<file path="src/rtl/traffic_state_machine.sv">
// Two-road traffic-light controller: free-running timed FSM cycling main/cross green, yellow, all-red.
// Latency: lamp outputs are registered and change on the clock edge that enters a new state.
// No backpressure: free-running with no handshakes; async reset forces all-red at once.
module traffic_state_machine #(
  parameter int MAIN_GREEN_T  = 20,
  parameter int CROSS_GREEN_T = 10,
  parameter int YELLOW_T      = 3,
  parameter int ALL_RED_T     = 2
) (
  input  logic       iClk,
  input  logic       iRstN,
  output logic [2:0] main_st,
  output logic [2:0] cross_st
);

  // One-hot lamp encodings shared by both roads.
  localparam logic [2:0] LAMP_G = 3'b001;
  localparam logic [2:0] LAMP_Y = 3'b010;
  localparam logic [2:0] LAMP_R = 3'b100;

  // Counter reload values: a state of duration D counts D-1 down to 0.
  localparam logic [7:0] MG_LD = 8'(MAIN_GREEN_T - 1);
  localparam logic [7:0] CG_LD = 8'(CROSS_GREEN_T - 1);
  localparam logic [7:0] Y_LD  = 8'(YELLOW_T - 1);
  localparam logic [7:0] AR_LD = 8'(ALL_RED_T - 1);

  typedef enum logic [2:0] {
    MAIN_GREEN   = 3'd0,
    MAIN_YELLOW  = 3'd1,
    ALL_RED_A    = 3'd2,
    CROSS_GREEN  = 3'd3,
    CROSS_YELLOW = 3'd4,
    ALL_RED_B    = 3'd5
  } state_t;

  state_t     state;
  state_t     state_nxt;
  logic [7:0] cnt;
  logic [7:0] cnt_nxt;

  // Successor in the fixed cycle; any stray encoding recovers through ALL_RED_B.
  function automatic state_t succ(input state_t s);
    state_t r;
    case (s)
      MAIN_GREEN:   r = MAIN_YELLOW;
      MAIN_YELLOW:  r = ALL_RED_A;
      ALL_RED_A:    r = CROSS_GREEN;
      CROSS_GREEN:  r = CROSS_YELLOW;
      CROSS_YELLOW: r = ALL_RED_B;
      ALL_RED_B:    r = MAIN_GREEN;
      default:      r = ALL_RED_B;
    endcase
    return r;
  endfunction

  // Counter value loaded on entry to a state.
  function automatic logic [7:0] dwell_ld(input state_t s);
    logic [7:0] r;
    case (s)
      MAIN_GREEN:   r = MG_LD;
      MAIN_YELLOW:  r = Y_LD;
      CROSS_GREEN:  r = CG_LD;
      CROSS_YELLOW: r = Y_LD;
      default:      r = AR_LD;
    endcase
    return r;
  endfunction

  // Lamp decode {main, cross}; anything not explicitly a go/caution state shows all-red.
  function automatic logic [5:0] lamps(input state_t s);
    logic [5:0] r;
    case (s)
      MAIN_GREEN:   r = {LAMP_G, LAMP_R};
      MAIN_YELLOW:  r = {LAMP_Y, LAMP_R};
      CROSS_GREEN:  r = {LAMP_R, LAMP_G};
      CROSS_YELLOW: r = {LAMP_R, LAMP_Y};
      default:      r = {LAMP_R, LAMP_R};
    endcase
    return r;
  endfunction

  // Next-state/counter: advance and reload when the dwell expires, else count down.
  always_comb begin
    state_nxt = state;
    cnt_nxt   = cnt;
    case (state)
      MAIN_GREEN, MAIN_YELLOW, ALL_RED_A,
      CROSS_GREEN, CROSS_YELLOW, ALL_RED_B: begin
        if (cnt == 8'd0) begin
          state_nxt = succ(state);
          cnt_nxt   = dwell_ld(succ(state));
        end else begin
          cnt_nxt = cnt - 8'd1;
        end
      end
      default: begin
        state_nxt = ALL_RED_B;
        cnt_nxt   = AR_LD;
      end
    endcase
  end

  // State, counter and registered lamp outputs; reset aborts any phase straight to all-red.
  always_ff @(posedge iClk or negedge iRstN) begin
    if (!iRstN) begin
      state    <= ALL_RED_B;
      cnt      <= AR_LD;
      main_st  <= LAMP_R;
      cross_st <= LAMP_R;
    end else begin
      state               <= state_nxt;
      cnt                 <= cnt_nxt;
      {main_st, cross_st} <= lamps(state_nxt);
    end
  end

endmodule

</file>
<file path="config.mk">
export PLATFORM = asap7
export DESIGN_NAME = traffic_state_machine
export DESIGN_NICKNAME = d
export VERILOG_FILES = /design/src/rtl/traffic_state_machine.sv
export SDC_FILE = /design/constraint.sdc
export NUM_CORES = 1
export LEC_CHECK = 0
export BUFFER_PORTS_ARGS = -buffer_cell BUFx2_ASAP7_75t_R
export CORE_ASPECT_RATIO = 1.25
export CORE_UTILIZATION = 50
export CORNER = WC
export CTS_BUF_LIST = BUFx2_ASAP7_75t_R BUFx4_ASAP7_75t_R BUFx8_ASAP7_75t_R
export DETAILED_ROUTE_END_ITERATION = 7
export PLACE_DENSITY = 0.7
export SLEW_MARGIN = 20
export SYNTH_ARGS = -nofsm -noshare
export SYNTH_HDL_FRONTEND = slang
export SYNTH_SLANG_ARGS = --single-unit
</file>
<file path="constraint.sdc">
# times in ps, capacitances in fF
create_clock -name iClk -period 440 [get_ports iClk]
set_input_delay 44 -clock iClk [delete_from_list [all_inputs] [get_ports iClk]]
set_output_delay 44 -clock iClk [all_outputs]
set_load 1 [all_outputs]
</file>
# ---- Yosys cells after proc, flatten, opt, wreduce, memory -nomap -nowiden
# Index checks and enable logic that the tools add are counted.
dict set report totals {
  register_bits 17
  inputBits 2
  word_cells 31
}
dict set report op_classes {
  n_eq_ne 11
  reduce_logical 6
  mux 9
  add_sub_neg 1
}
# op n
set op_table {}
lappend op_table {{6-bit case mux with 4 select lines} 1}
lappend op_table {{8-bit two-way mux} 2}
lappend op_table {{3-bit case mux with 5 select lines} 1}
lappend op_table {{5-bit case mux with 3 select lines} 1}
lappend op_table {{3-bit by 2-bit == test with 1-bit output, second input constant} 4}
lappend op_table {{3-bit == test, second input constant} 4}
lappend op_table {{3-bit two-way mux} 4}
lappend op_table {{3-bit by 1-bit == test with 1-bit output, second input constant} 3}
lappend op_table {{3-bit zero test} 3}
lappend op_table {{8-bit zero test} 1}
lappend op_table {{8-bit by 1-bit subtractor with 8-bit output, second input constant} 1}
lappend op_table {{6-bit OR reduction} 1}
lappend op_table {{2-bit OR reduction} 1}

# ---- Depth between registers and ports, before layout
# Gate-level depths: netlist (run 1).
dict set report depth {
  ltp_word 9
  depth_mapped 5
  depth_no_buf 4
}

# ---- Worst setup path before layout (run 1)
# Ideal clock, no wire load.
dict set report synth_path {
  kind {register to register}
  from {reg cnt[4]}
  to {reg state[1]}
  stages_incl_launch_ff 5
  required_ps 406.7
  setup_slack_ps 107.3
  arrival_time_ps 299.4
  n_path_buf 0
  period_less_slack_ps 332.7
  cell_sequence {DFFASRHQNx1 AND4x2 AND3x4 XNOR2x1 AND2x4}
}
dict set report synth_between {
  elab_chain_cells 3
}
# element line
set synth_rtl {}
lappend synth_rtl {{start: declaration} 38} ;# logic [7:0] cnt;
lappend synth_rtl {{start signal: assignment} 112} ;# cnt <= cnt_nxt;
lappend synth_rtl {{8-bit zero test} 89} ;# if (cnt == 8'd0) begin
lappend synth_rtl {{3-bit two-way mux} 89}
lappend synth_rtl {{3-bit two-way mux} 86} ;# case (state)
lappend synth_rtl {{via state_nxt[1]} 37} ;# state_t state_nxt;
lappend synth_rtl {{end signal: assignment} 111} ;# state <= state_nxt;
lappend synth_rtl {{end: declaration} 36} ;# state_t state;
# The timed path passes the listed nets, and every way through them passes these cells.

# ---- Final worst setup path (run 1)
dict set report layout_path {
  from {reg cnt[0]}
  to {reg state[1]}
}
# Same word-level chain as after synthesis.

==> results of run 1 <==
worst max path at each step:
stage	to	slack, ps
6_report	state[1]	85
5_1_grt	state[1]	73
4_1_cts	state[1]	81
3_5_place_dp	state[1]	90
3_3_place_gp	state[1]	96
2_1_floorplan	state[1]	107
cell families after synthesis:
| group | count (synthesis) | share of synthesized area [%] |
|---|---|---|
| other cells | 1 | 0.342 |
| flops | 17 | 50.4 |
| compound gates | 16 | 13.5 |
| buf+inv | 13 | 5.59 |
| xor+xnor | 6 | 7.75 |
| simple gates | 28 | 22.5 |
per-layer routing:
layer	global-route usage [%]	share of wire, %	up-vias
M1	-	-	292
M2	9.95	35	418
M3	9.44	53	26
M4	1.61	5.8	12
M5	3.33	5.8	0
M6	0	0	0
M7	0	0	-
where the power goes:
group	switching [W]	internal (W)
clock	0.0000106	0.00000719
combinational	0.00000150	0.000000185
sequential	0	0.0000234
total	0.0000121	0.0000308
area by class of cell:
| type | count | area share, % |
|---|---|---|
| Sequential cell | 17 | 42.1 |
| Multi-Input combinational cell | 50 | 36.4 |
| Tap cell | 40 | 7.61 |
| Tie cell | 17 | 4.85 |
| Timing Repair Buffer | 9 | 4.28 |
| Inverter | 10 | 2.85 |
| Clock buffer | 4 | 1.90 |
metrics by stage:
step                      setup slack (ps)  hold WS, ps  total power [W]
after CTS                             81.3         7.02        0.0000435
after floorplan                        107         1.16        0.0000251
final                                 84.6         6.18        0.0000431
after detailed placement              89.7         68.5        0.0000259
after global placement                96.0         68.0        0.0000259
after global routing                  72.9         5.15        0.0000450
state kept, by name (all words and copies together), names as in the netlist:
name / flops
cnt: 8
cross_st: 3
state: 3
main_st: 3
Yosys cell counts, drive strengths merged:
cell,count
DFFASRHQN,17
INV,10
AND2,7
AND3,6
AO21,5
NAND2,5
XNOR2,5
OA21,4
AND4,3
AOI21,3
BUF,3
OR2,3
NOR2,2
OAI21,2
OR3,2
AO32,1
AOI211,1
TIEHI,1
XOR2,1
what timing repair did:
| action | CTS | global route |
|---|---|---|
| hold endpoints to repair | 12 | 0 |
| endpoints found under the setup margin | 0 | 0 |
| hold buffers | 1 | 0 |
==> summary.txt, run 1 <==
Ports = 8
drt wl/cell = 1.16 um
DP Area = 15.0 um^2
M4 Wirelength = 10 um
Worst Setup SP = cnt[0]
final std cells w/o fill = 147
HPWL after detailed placement = 132 um
CP arrival = 395 ps
via count = 748
Core ar. = 24.2 um^2
number of routed nets with antenna violations = 0
Yosys Warn Count = 1
CP Class = reg2reg
Worst R2R End = state[1]
die width = 6.52 um
Avg Synthesized Cell Area = 0.158 um^2
unrepaired setup endpoints after global routing = no
M2 WL = 59 um
Hold Crit Class = in2async
CP top delay family = simple AND/OR/NAND/NOR gates
Fillers = 133
number of remaining DRC errors = 0
multi-input logic area = 5.58 um^2
site row count = 20
register area share after synthesis = 50.4%
sequential cell area = 6.44 um^2
worst flop-to-flop path startpoint = cnt[0]
Post-CTS Setup Inserts = 0
clock sink count = 17
Tcrit/Tclk final = 80.8%
final setup violation count = 0
cells on worst reg2reg path = 4
DRT Pass-1 Iters = 2
TritonCTS buffer count = 3
M3 routed WL = 90 um
post-synth top area cell = DFFASRHQNx1
final net count = 110
CP Launch Type = flip-flop
setup TNS = 0 ps
port bufs = 7
GRT Overall Usage = 4.92%
CP Depth = 4
Hold Fails Final Rpt = 0
Die Ht = 7.65 um
CP max stage cell = DFFASRHQNx1
drt total wl = 171 um
final core utilization = 63.3%
vias per std cell = 5.09
flops & latches, synth = 17
slowest stage delay, CP = 110 ps
CTS tree = done
crit-path max FO = 7
Clock Skews = 6.10 ps
clk root buf = BUFx2
CP endpoint kind = flip-flop
minimum clock period = 355 ps
layout overhead on the synthesized area = 19.8%
top-area cell type share of the netlist area = 50.4%
pin count of the biggest net entering global routing = 18
Cells after Synth = 81
H-tree levels = 1
PwrDens = 2810 nW/um^2
post-cts resize count = 0
Netlist Area Pre-Place = 12.8 um^2
R2R setup slack = 85 ps
first-pass GRT wire length = 304 um
Critical Path, Cell by Cell = AND4x2 > AND3x4 > XNOR2x1 > AND2x4
Leak Pwr = 178 nW
Buf/Inv on CP = 0
DR iter-0 viols = 11
Crit path required time = 480 ps
VDD IR max = 0.00157 V
most frequent cells in the layout = DFFASRHQNx1, TIEHIx1, BUFx2
clock-pin transition on the worst setup and hold timing paths = 45 ps
Max Slew Vio Count = 0
Diodes inserted = 0
Least-Margin Pin Slew = 124 ps
Netlist cell types = 26
Starting Density = 52.8%
vias in the first global route = 728
die area = 49.9 um^2
Longest Clk Path Bufs = 2
share of layout cells above drive strength 1 = 33.6%
placed cells = 142
grt ovf = 0
Max Cap Viol = 0
status = finished, final reports clean
RD Place Congestion = 0.499
headroom to the max-slew limit = 61.3%
Clock Latency Late Sink = 66 ps
fin area = 15.3 um^2
FMAX = 2810 MHz
Synth area leaders = DFFASRHQNx1, AND2x2, XNOR2x2
Power figures use the tool's default switching activity.
==> run 2: changes to the inputs <==
--- a/config.mk
+++ b/config.mk
@@ -5,13 +5,14 @@
 export SDC_FILE = /design/constraint.sdc
 export NUM_CORES = 1
 export LEC_CHECK = 0
+export ABC_AREA = 1
 export BUFFER_PORTS_ARGS = -buffer_cell BUFx2_ASAP7_75t_R
 export CORE_ASPECT_RATIO = 1.25
 export CORE_UTILIZATION = 50
 export CORNER = WC
 export CTS_BUF_LIST = BUFx2_ASAP7_75t_R BUFx4_ASAP7_75t_R BUFx8_ASAP7_75t_R
 export DETAILED_ROUTE_END_ITERATION = 7
-export PLACE_DENSITY = 0.7
+export PLACE_DENSITY = 0.73
 export SLEW_MARGIN = 20
 export SYNTH_ARGS = -nofsm -noshare
 export SYNTH_HDL_FRONTEND = slang
==> constraint.sdc (replaced) <==
# times in ps, capacitances in fF
create_clock -name iClk -period 300 [get_ports iClk]
set_input_delay 30 -clock iClk [delete_from_list [all_inputs] [get_ports iClk]]
set_output_delay 30 -clock iClk [all_outputs]
set_load 1 [all_outputs]
==> summary.txt, run 2 <==
status = finished with violations
failing checks = setup timing
CP endpoint kind = flip-flop
Longest Clk Path Bufs = 2 (unchanged)
flops & latches, synth = 17 (unchanged)
Max Slew Vio Count = 0 (unchanged)
DR iter-0 viols = 15 (+4)
M3 routed WL = 151 um (+68%)
Ports = 8 (unchanged)
share of layout cells above drive strength 1 = 45.4% (+12 points)
drt wl/cell = 1.30 um (+12%)
minimum clock period = 357 ps (+1.47 ps)
Leak Pwr = 273 nW (+53%)
Die Ht = 7.87 um (+2.8%)
HPWL after detailed placement = 193 um (+46%)
DRT Pass-1 Iters = 3 (+1)
post-route setup slack = -56.9 ps (-141 ps)
Seq pwr share = 54.2% (-0.2 points)
number of routed nets with antenna violations = 0 (unchanged)
DR top layer = M5
number of remaining DRC errors = 0 (unchanged)
M4 Wirelength = 17 um (+70%)
PwrDens = 3270 nW/um^2 (+16%)
Netlist Area Pre-Place = 13.8 um^2 (+7.8%)
Avg Synthesized Cell Area = 0.150 um^2 (-5.1%)
CP top delay family = simple AND/OR/NAND/NOR gates
CP Launch Type = flip-flop
Yosys Warn Count = 1 (unchanged)
Main synth FF type = DFFASRHQNx1
top-area cell type share of the netlist area = 46.8% (-3.6 points)
FMAX = 2800 MHz (-0.41%)
pin count of the biggest net entering global routing = 13 (-5)
Starting Density = 52.3% (-0.51 points)
Critical Path, Cell by Cell = NAND2x2 > NOR2x2 > BUFx3 > BUFx6f > AND2x4 > NAND3x1 > AND3x1
Clock Latency Late Sink = 65 ps (about the same)
die area = 52.7 um^2 (+5.5%)
Fillers = 141 (+6.0%)
design internal power = 0.0000454 W (+47%)
Netlist cell types = 21 (-19%)
most numerous cell in the Yosys netlist = DFFASRHQNx1
Sw Pwr = 0.0000177 W (+46%)
Least-Margin Pin Slew = 82.7 ps (-41.1 ps)
Cells after Synth = 92 (+14%)
die width = 6.70 um (+2.6%)
Largest register FFs = 8 (unchanged)
clk root buf = BUFx2
first-pass GRT wire length = 428 um (+41%)
headroom to the max-slew limit = 74.2% (+13 points)
final setup violation count = 16 (+16)
final net count = 155 (+41%)
H-tree levels = 1 (unchanged)
cells on worst reg2reg path = 7 (+3)
M2 WL = 79 um (+34%)
layout overhead on the synthesized area = 40.8%
Tcrit/Tclk final = 119% (+38 points)
vias in the first global route = 969 (+33%)
grt ovf = 0 (unchanged)
Gate power share = 4.9% (+0.7 points)
VDD IR max = 0.00199 V (+26%)
Buf/Inv on CP = 2 (+2)
unrepaired setup endpoints after global routing = yes
CP max stage cell = DFFASRHQNx1
RD Place Congestion = 0.506 (+1.4%)
fin area = 19.4 um^2 (+27%)
crit-path max FO = 4 (-3)
slowest stage delay, CP = 113 ps (+4 ps)
Hold Crit Class = in2async
Diodes inserted = 0 (unchanged)
Synth area leaders = DFFASRHQNx1, AOI21x1, NOR2x2
most frequent cells in the layout = BUFx2, DFFASRHQNx1, TIEHIx1
Crit path required time = 339 ps (-141 ps)
post-synth top area cell = DFFASRHQNx1
GRT Overall Usage = 6.62% (+1.7 points)
Core ar. = 26.3 um^2 (+8.8%)
site row count = 21 (+5.0%)
Worst R2R End = cnt[7]
clock-pin transition on the worst setup and hold timing paths = 44 ps (about the same)
CP arrival = 395 ps (about the same)
TritonCTS buffer count = 3 (unchanged)
worst hold slack = 2.13 ps (-4.04 ps)
clock share of power = 40.9% (-0.5 points)
CTS tree = done
clock sink count = 17 (unchanged)
worst flop-to-flop path startpoint = cnt[1]
vias per std cell = 5.13 (+0.90%)
via count = 996 (+33%)
most frequent cells after synthesis = DFFASRHQNx1, INVx1, AOI21x1
DP Area = 18.0 um^2 (+21%)
commonest non-fill, non-tap cell in the layout = BUFx2
CP Class = reg2reg
post-synthesis async set-or-reset flop share = 100% (unchanged)
port bufs = 7 (unchanged)
R2R setup slack = -57 ps (-141 ps)
register area share after synthesis = 46.8% (-3.6 points)
Clock Skews = 5.70 ps (-0.403 ps)
Hold Fails Final Rpt = 0 (unchanged)
Max Cap Viol = 0 (unchanged)
drt total wl = 252 um (+47%)
Reg with most FFs = cnt
Switching Fraction = 27.9% (-0.23 points)
## run 2: final cells by class
class	instances	area (um^2)	share of cell area, %
Clock buffer	4	0.292	1.50
Inverter	15	0.729	3.76
Multi-Input combinational cell	57	6.43	33.1
Sequential cell	17	6.44	33.2
Tap cell	42	1.22	6.31
Tie cell	17	0.744	3.83
Timing Repair Buffer	42	3.54	18.3
## run 2: worst max-delay path by stage
stage | startpoint | endpoint | slack [ps] | cells past startpoint
floorplan | cnt[5] | cross_st[2] | -81 | 7
global placement | cnt[6] | cnt[1] | -42 | 6
detailed placement | cnt[4] | cross_st[2] | -46 | 7
CTS | cnt[1] | cross_st[2] | -51 | 7
global route | cnt[1] | cross_st[2] | -66 | 7
finish | cnt[1] | cnt[7] | -57 | 7
## run 2: power groups by stage
stage	clock network, W	registers, W	logic (W)
final	0.0000259	0.0000344	0.00000312
after CTS	0.0000266	0.0000344	0.00000308
after floorplan	0	0.0000355	0.00000118
after global placement	0	0.0000355	0.00000245
after global routing	0.0000278	0.0000343	0.00000339
after detailed placement	0	0.0000355	0.00000250
## run 2: repair_timing
action                                  in CTS  in global routing
endpoints found under the setup margin      17                 17
setup buffers                                4                  4
hold buffers                                 3                  0
gates resized for setup                      5                  3
pin swaps                                    5                  3
hold endpoints to repair                    17                  0
## run 2: tightest hold or removal path, stage by stage
cell and delay [ps]:
BUFx2 19, BUFx2 23, BUFx2 40
## run 2: layer usage
metal,global-route usage (%),vias up
M7,0,-
M6,0,0
M5,1.66,0
M4,1.82,6
M3,16.3,42
M2,11.9,559
M1,-,389
## run 2: cell families after synthesis
group | Yosys count | synth area share, %
AND/OR/NAND/NOR | 34 | 27.4
AO/OA/AOI/OAI | 21 | 16.5
flip-flops | 17 | 46.8
buffers and inverters | 17 | 6.67
XOR/XNOR | 2 | 2.33
other | 1 | 0.317
## run 2: through the flow
stage / power (W) / util [%] / setup TNS, ps / worst slack [ps] / instances
finish: 0.0000634 / 73.7 / -638 / -56.9 / 194
global route: 0.0000656 / 73.7 / -793 / -66.4 / 194
CTS: 0.0000640 / 71.9 / -596 / -51.0 / 190
detailed placement: 0.0000380 / 68.5 / -543 / -46.1 / 179
global placement: 0.0000379 / 68.5 / -447 / -41.8 / 179
floorplan: 0.0000367 / - / -707 / -80.5 / 108
==> run 3: changes to the inputs <==
--- a/config.mk
+++ b/config.mk
@@ -7,12 +7,14 @@
 export LEC_CHECK = 0
 export ABC_AREA = 1
 export BUFFER_PORTS_ARGS = -buffer_cell BUFx2_ASAP7_75t_R
+export CELL_PAD_IN_SITES_DETAIL_PLACEMENT = 1
+export CELL_PAD_IN_SITES_GLOBAL_PLACEMENT = 1
 export CORE_ASPECT_RATIO = 1.25
-export CORE_UTILIZATION = 50
+export CORE_UTILIZATION = 45
 export CORNER = WC
 export CTS_BUF_LIST = BUFx2_ASAP7_75t_R BUFx4_ASAP7_75t_R BUFx8_ASAP7_75t_R
 export DETAILED_ROUTE_END_ITERATION = 7
-export PLACE_DENSITY = 0.73
+export PLACE_DENSITY_LB_ADDON = 0.1
 export SLEW_MARGIN = 20
 export SYNTH_ARGS = -nofsm -noshare
 export SYNTH_HDL_FRONTEND = slang
==> summary.txt, run 3 (synthesis gave the netlist of run 2 again) <==
Starting Density = 47.2% (-5.1 points)
Clock Latency Late Sink = 68 ps (+3 ps)
final net count = 156 (+0.65%)
Diodes inserted = 0 (unchanged)
Max Slew Vio Count = 0 (unchanged)
grt ovf = 0 (unchanged)
Least-Margin Pin Slew = 100 ps (+17.8 ps)
drt total wl = 312 um (+24%)
GRT Overall Usage = 7.26% (+0.64 points)
number of remaining DRC errors = 0 (unchanged)
Longest Clk Path Bufs = 2 (unchanged)
VDD IR max = 0.00218 V (+9.7%)
Largest register FFs = 8 (unchanged)
Tcrit/Tclk final = 119% (about the same)
Crit path required time = 343 ps (+4 ps)
Hold Fails Final Rpt = 0 (unchanged)
setup TNS = -661 ps (-23.4 ps)
minimum clock period = 357 ps (+0.0654 ps)
HPWL after detailed placement = 219 um (+13%)
FMAX = 2800 MHz (about the same)
clock sink count = 17 (unchanged)
post-route setup slack = -56.9 ps (-0.0654 ps)
CP endpoint kind = flip-flop
pin count of the biggest net entering global routing = 13 (unchanged)
Core ar. = 29.2 um^2 (+11%)
Hold Crit Class = in2async
TritonCTS buffer count = 3 (unchanged)
via count = 1035 (+3.9%)
most frequent cells in the layout = BUFx2, DFFASRHQNx1, TIEHIx1
RD Place Congestion = 0.494 (-2.3%)
share of layout cells above drive strength 1 = 47.7% (+2.3 points)
placed cells = 182 (+1.7%)
commonest non-fill, non-tap cell in the layout = BUFx2
failing checks = setup timing
port bufs = 7 (unchanged)
CP Launch Type = flip-flop
Die Ht = 8.19 um (+4.0%)
headroom to the max-slew limit = 68.6% (-5.6 points)
Ports = 8 (unchanged)
die area = 56.9 um^2 (+8.0%)
final core utilization = 67.7% (-6.0 points)
Clock Skews = 6.18 ps (+0.481 ps)
PwrDens = 3230 nW/um^2 (-1.0%)
crit-path max FO = 4 (unchanged)
worst hold slack = 21.2 ps (+19.1 ps)
CTS tree = done
vias per std cell = 5.25 (+2.3%)
number of routed nets with antenna violations = 0 (unchanged)
Reg with most FFs = cnt
Worst Setup SP = cnt[0]
site row count = 22 (+4.8%)
worst flop-to-flop path startpoint = cnt[0]
DRT Pass-1 Iters = 2 (-1)
first-pass GRT wire length = 505 um (+18%)
final std cells w/o fill = 197 (+1.5%)
status = finished with violations
CP arrival = 400 ps (+4 ps)
layout overhead on the synthesized area = 43.4%
drt wl/cell = 1.58 um (+22%)
Fillers = 237 (+68%)
die width = 6.95 um (+3.8%)
unrepaired setup endpoints after global routing = yes
Leak Pwr = 281 nW (+3.2%)
final setup violation count = 17 (+1)
DR iter-0 viols = 3 (-12)
H-tree levels = 1 (unchanged)
CP Class = reg2reg
clock-pin transition on the worst setup and hold timing paths = 50 ps (+6 ps)
Max Cap Viol = 0 (unchanged)
clk root buf = BUFx2
vias in the first global route = 1014 (+4.6%)
run 3: cell types whose count changed in the layout (fill, tap and decap cells not counted), moves of 2 or more:
cell,change
BUFx2,-2
BUFx3,+3
INVx1,-2
INVx2,+2
run 3: timing repair:
item / in CTS / in global routing
hold buffers: 4 / 0
gates resized for setup: 20 / 0
endpoints found under the setup margin: 17 / 17
hold endpoints to repair: 17 / 0
setup buffers: 7 / 0
pin swaps: 13 / 7
run 3: cell type report:
type	count	area, um^2	share of cell area (%)
sequential	17	6.44	32.6
inverter	15	0.773	3.91
tap	44	1.28	6.49
clock inverter	1	0.0583	0.295
clock buffer	3	0.219	1.11
multi-input combinational	57	6.62	33.5
timing repair buffer	43	3.62	18.3
tie	17	0.744	3.76
run 3: worst max-delay path, stage by stage, from the launching register on:
cell and delay [ps]:
DFFASRHQNx1 115, NAND2x2 37, NOR2x2 27, NAND2x2 39
INVx4 19, AOI21x1 44, NOR2x2 34, NOR2x2 16
run 3: layer usage:
layer / global-route usage (%) / routed length, um
M2: 13.0 / 101
M3: 18.0 / 190
M4: 2.01 / 15
M5: 1.69 / 5
M6: 0 / 0
M7: 0 / 0
run 3: path summary, 6_finish.rpt:
path / to / slack [ps] / cells after the start
max: cross_st[2] / -57 / 7
min reg2reg: cnt[7] / 128 / 3
max in group asynchronous: cnt[3] / 179 / 5
min in group iClk: cnt[7] / 128 / 3
min: state[2] / 21 / 4
max reg2reg: cross_st[2] / -57 / 7
run 3: through the flow:
step,power [W],area [um^2],setup slack (ps)
finish,0.0000639,19.8,-56.9
detailed placement,0.0000380,18.0,-51.8
CTS,0.0000634,19.8,-54.9
global placement,0.0000380,18.0,-43.6
global route,0.0000653,19.8,-66.9
floorplan,0.0000367,14.5,-80.5
run 3: report_power, final:
part	switching, W	internal [W]	total (W)
sequential	0	0.0000343	0.0000343
combinational	0.00000254	0.000000658	0.00000344
clock	0.0000173	0.00000877	0.0000261
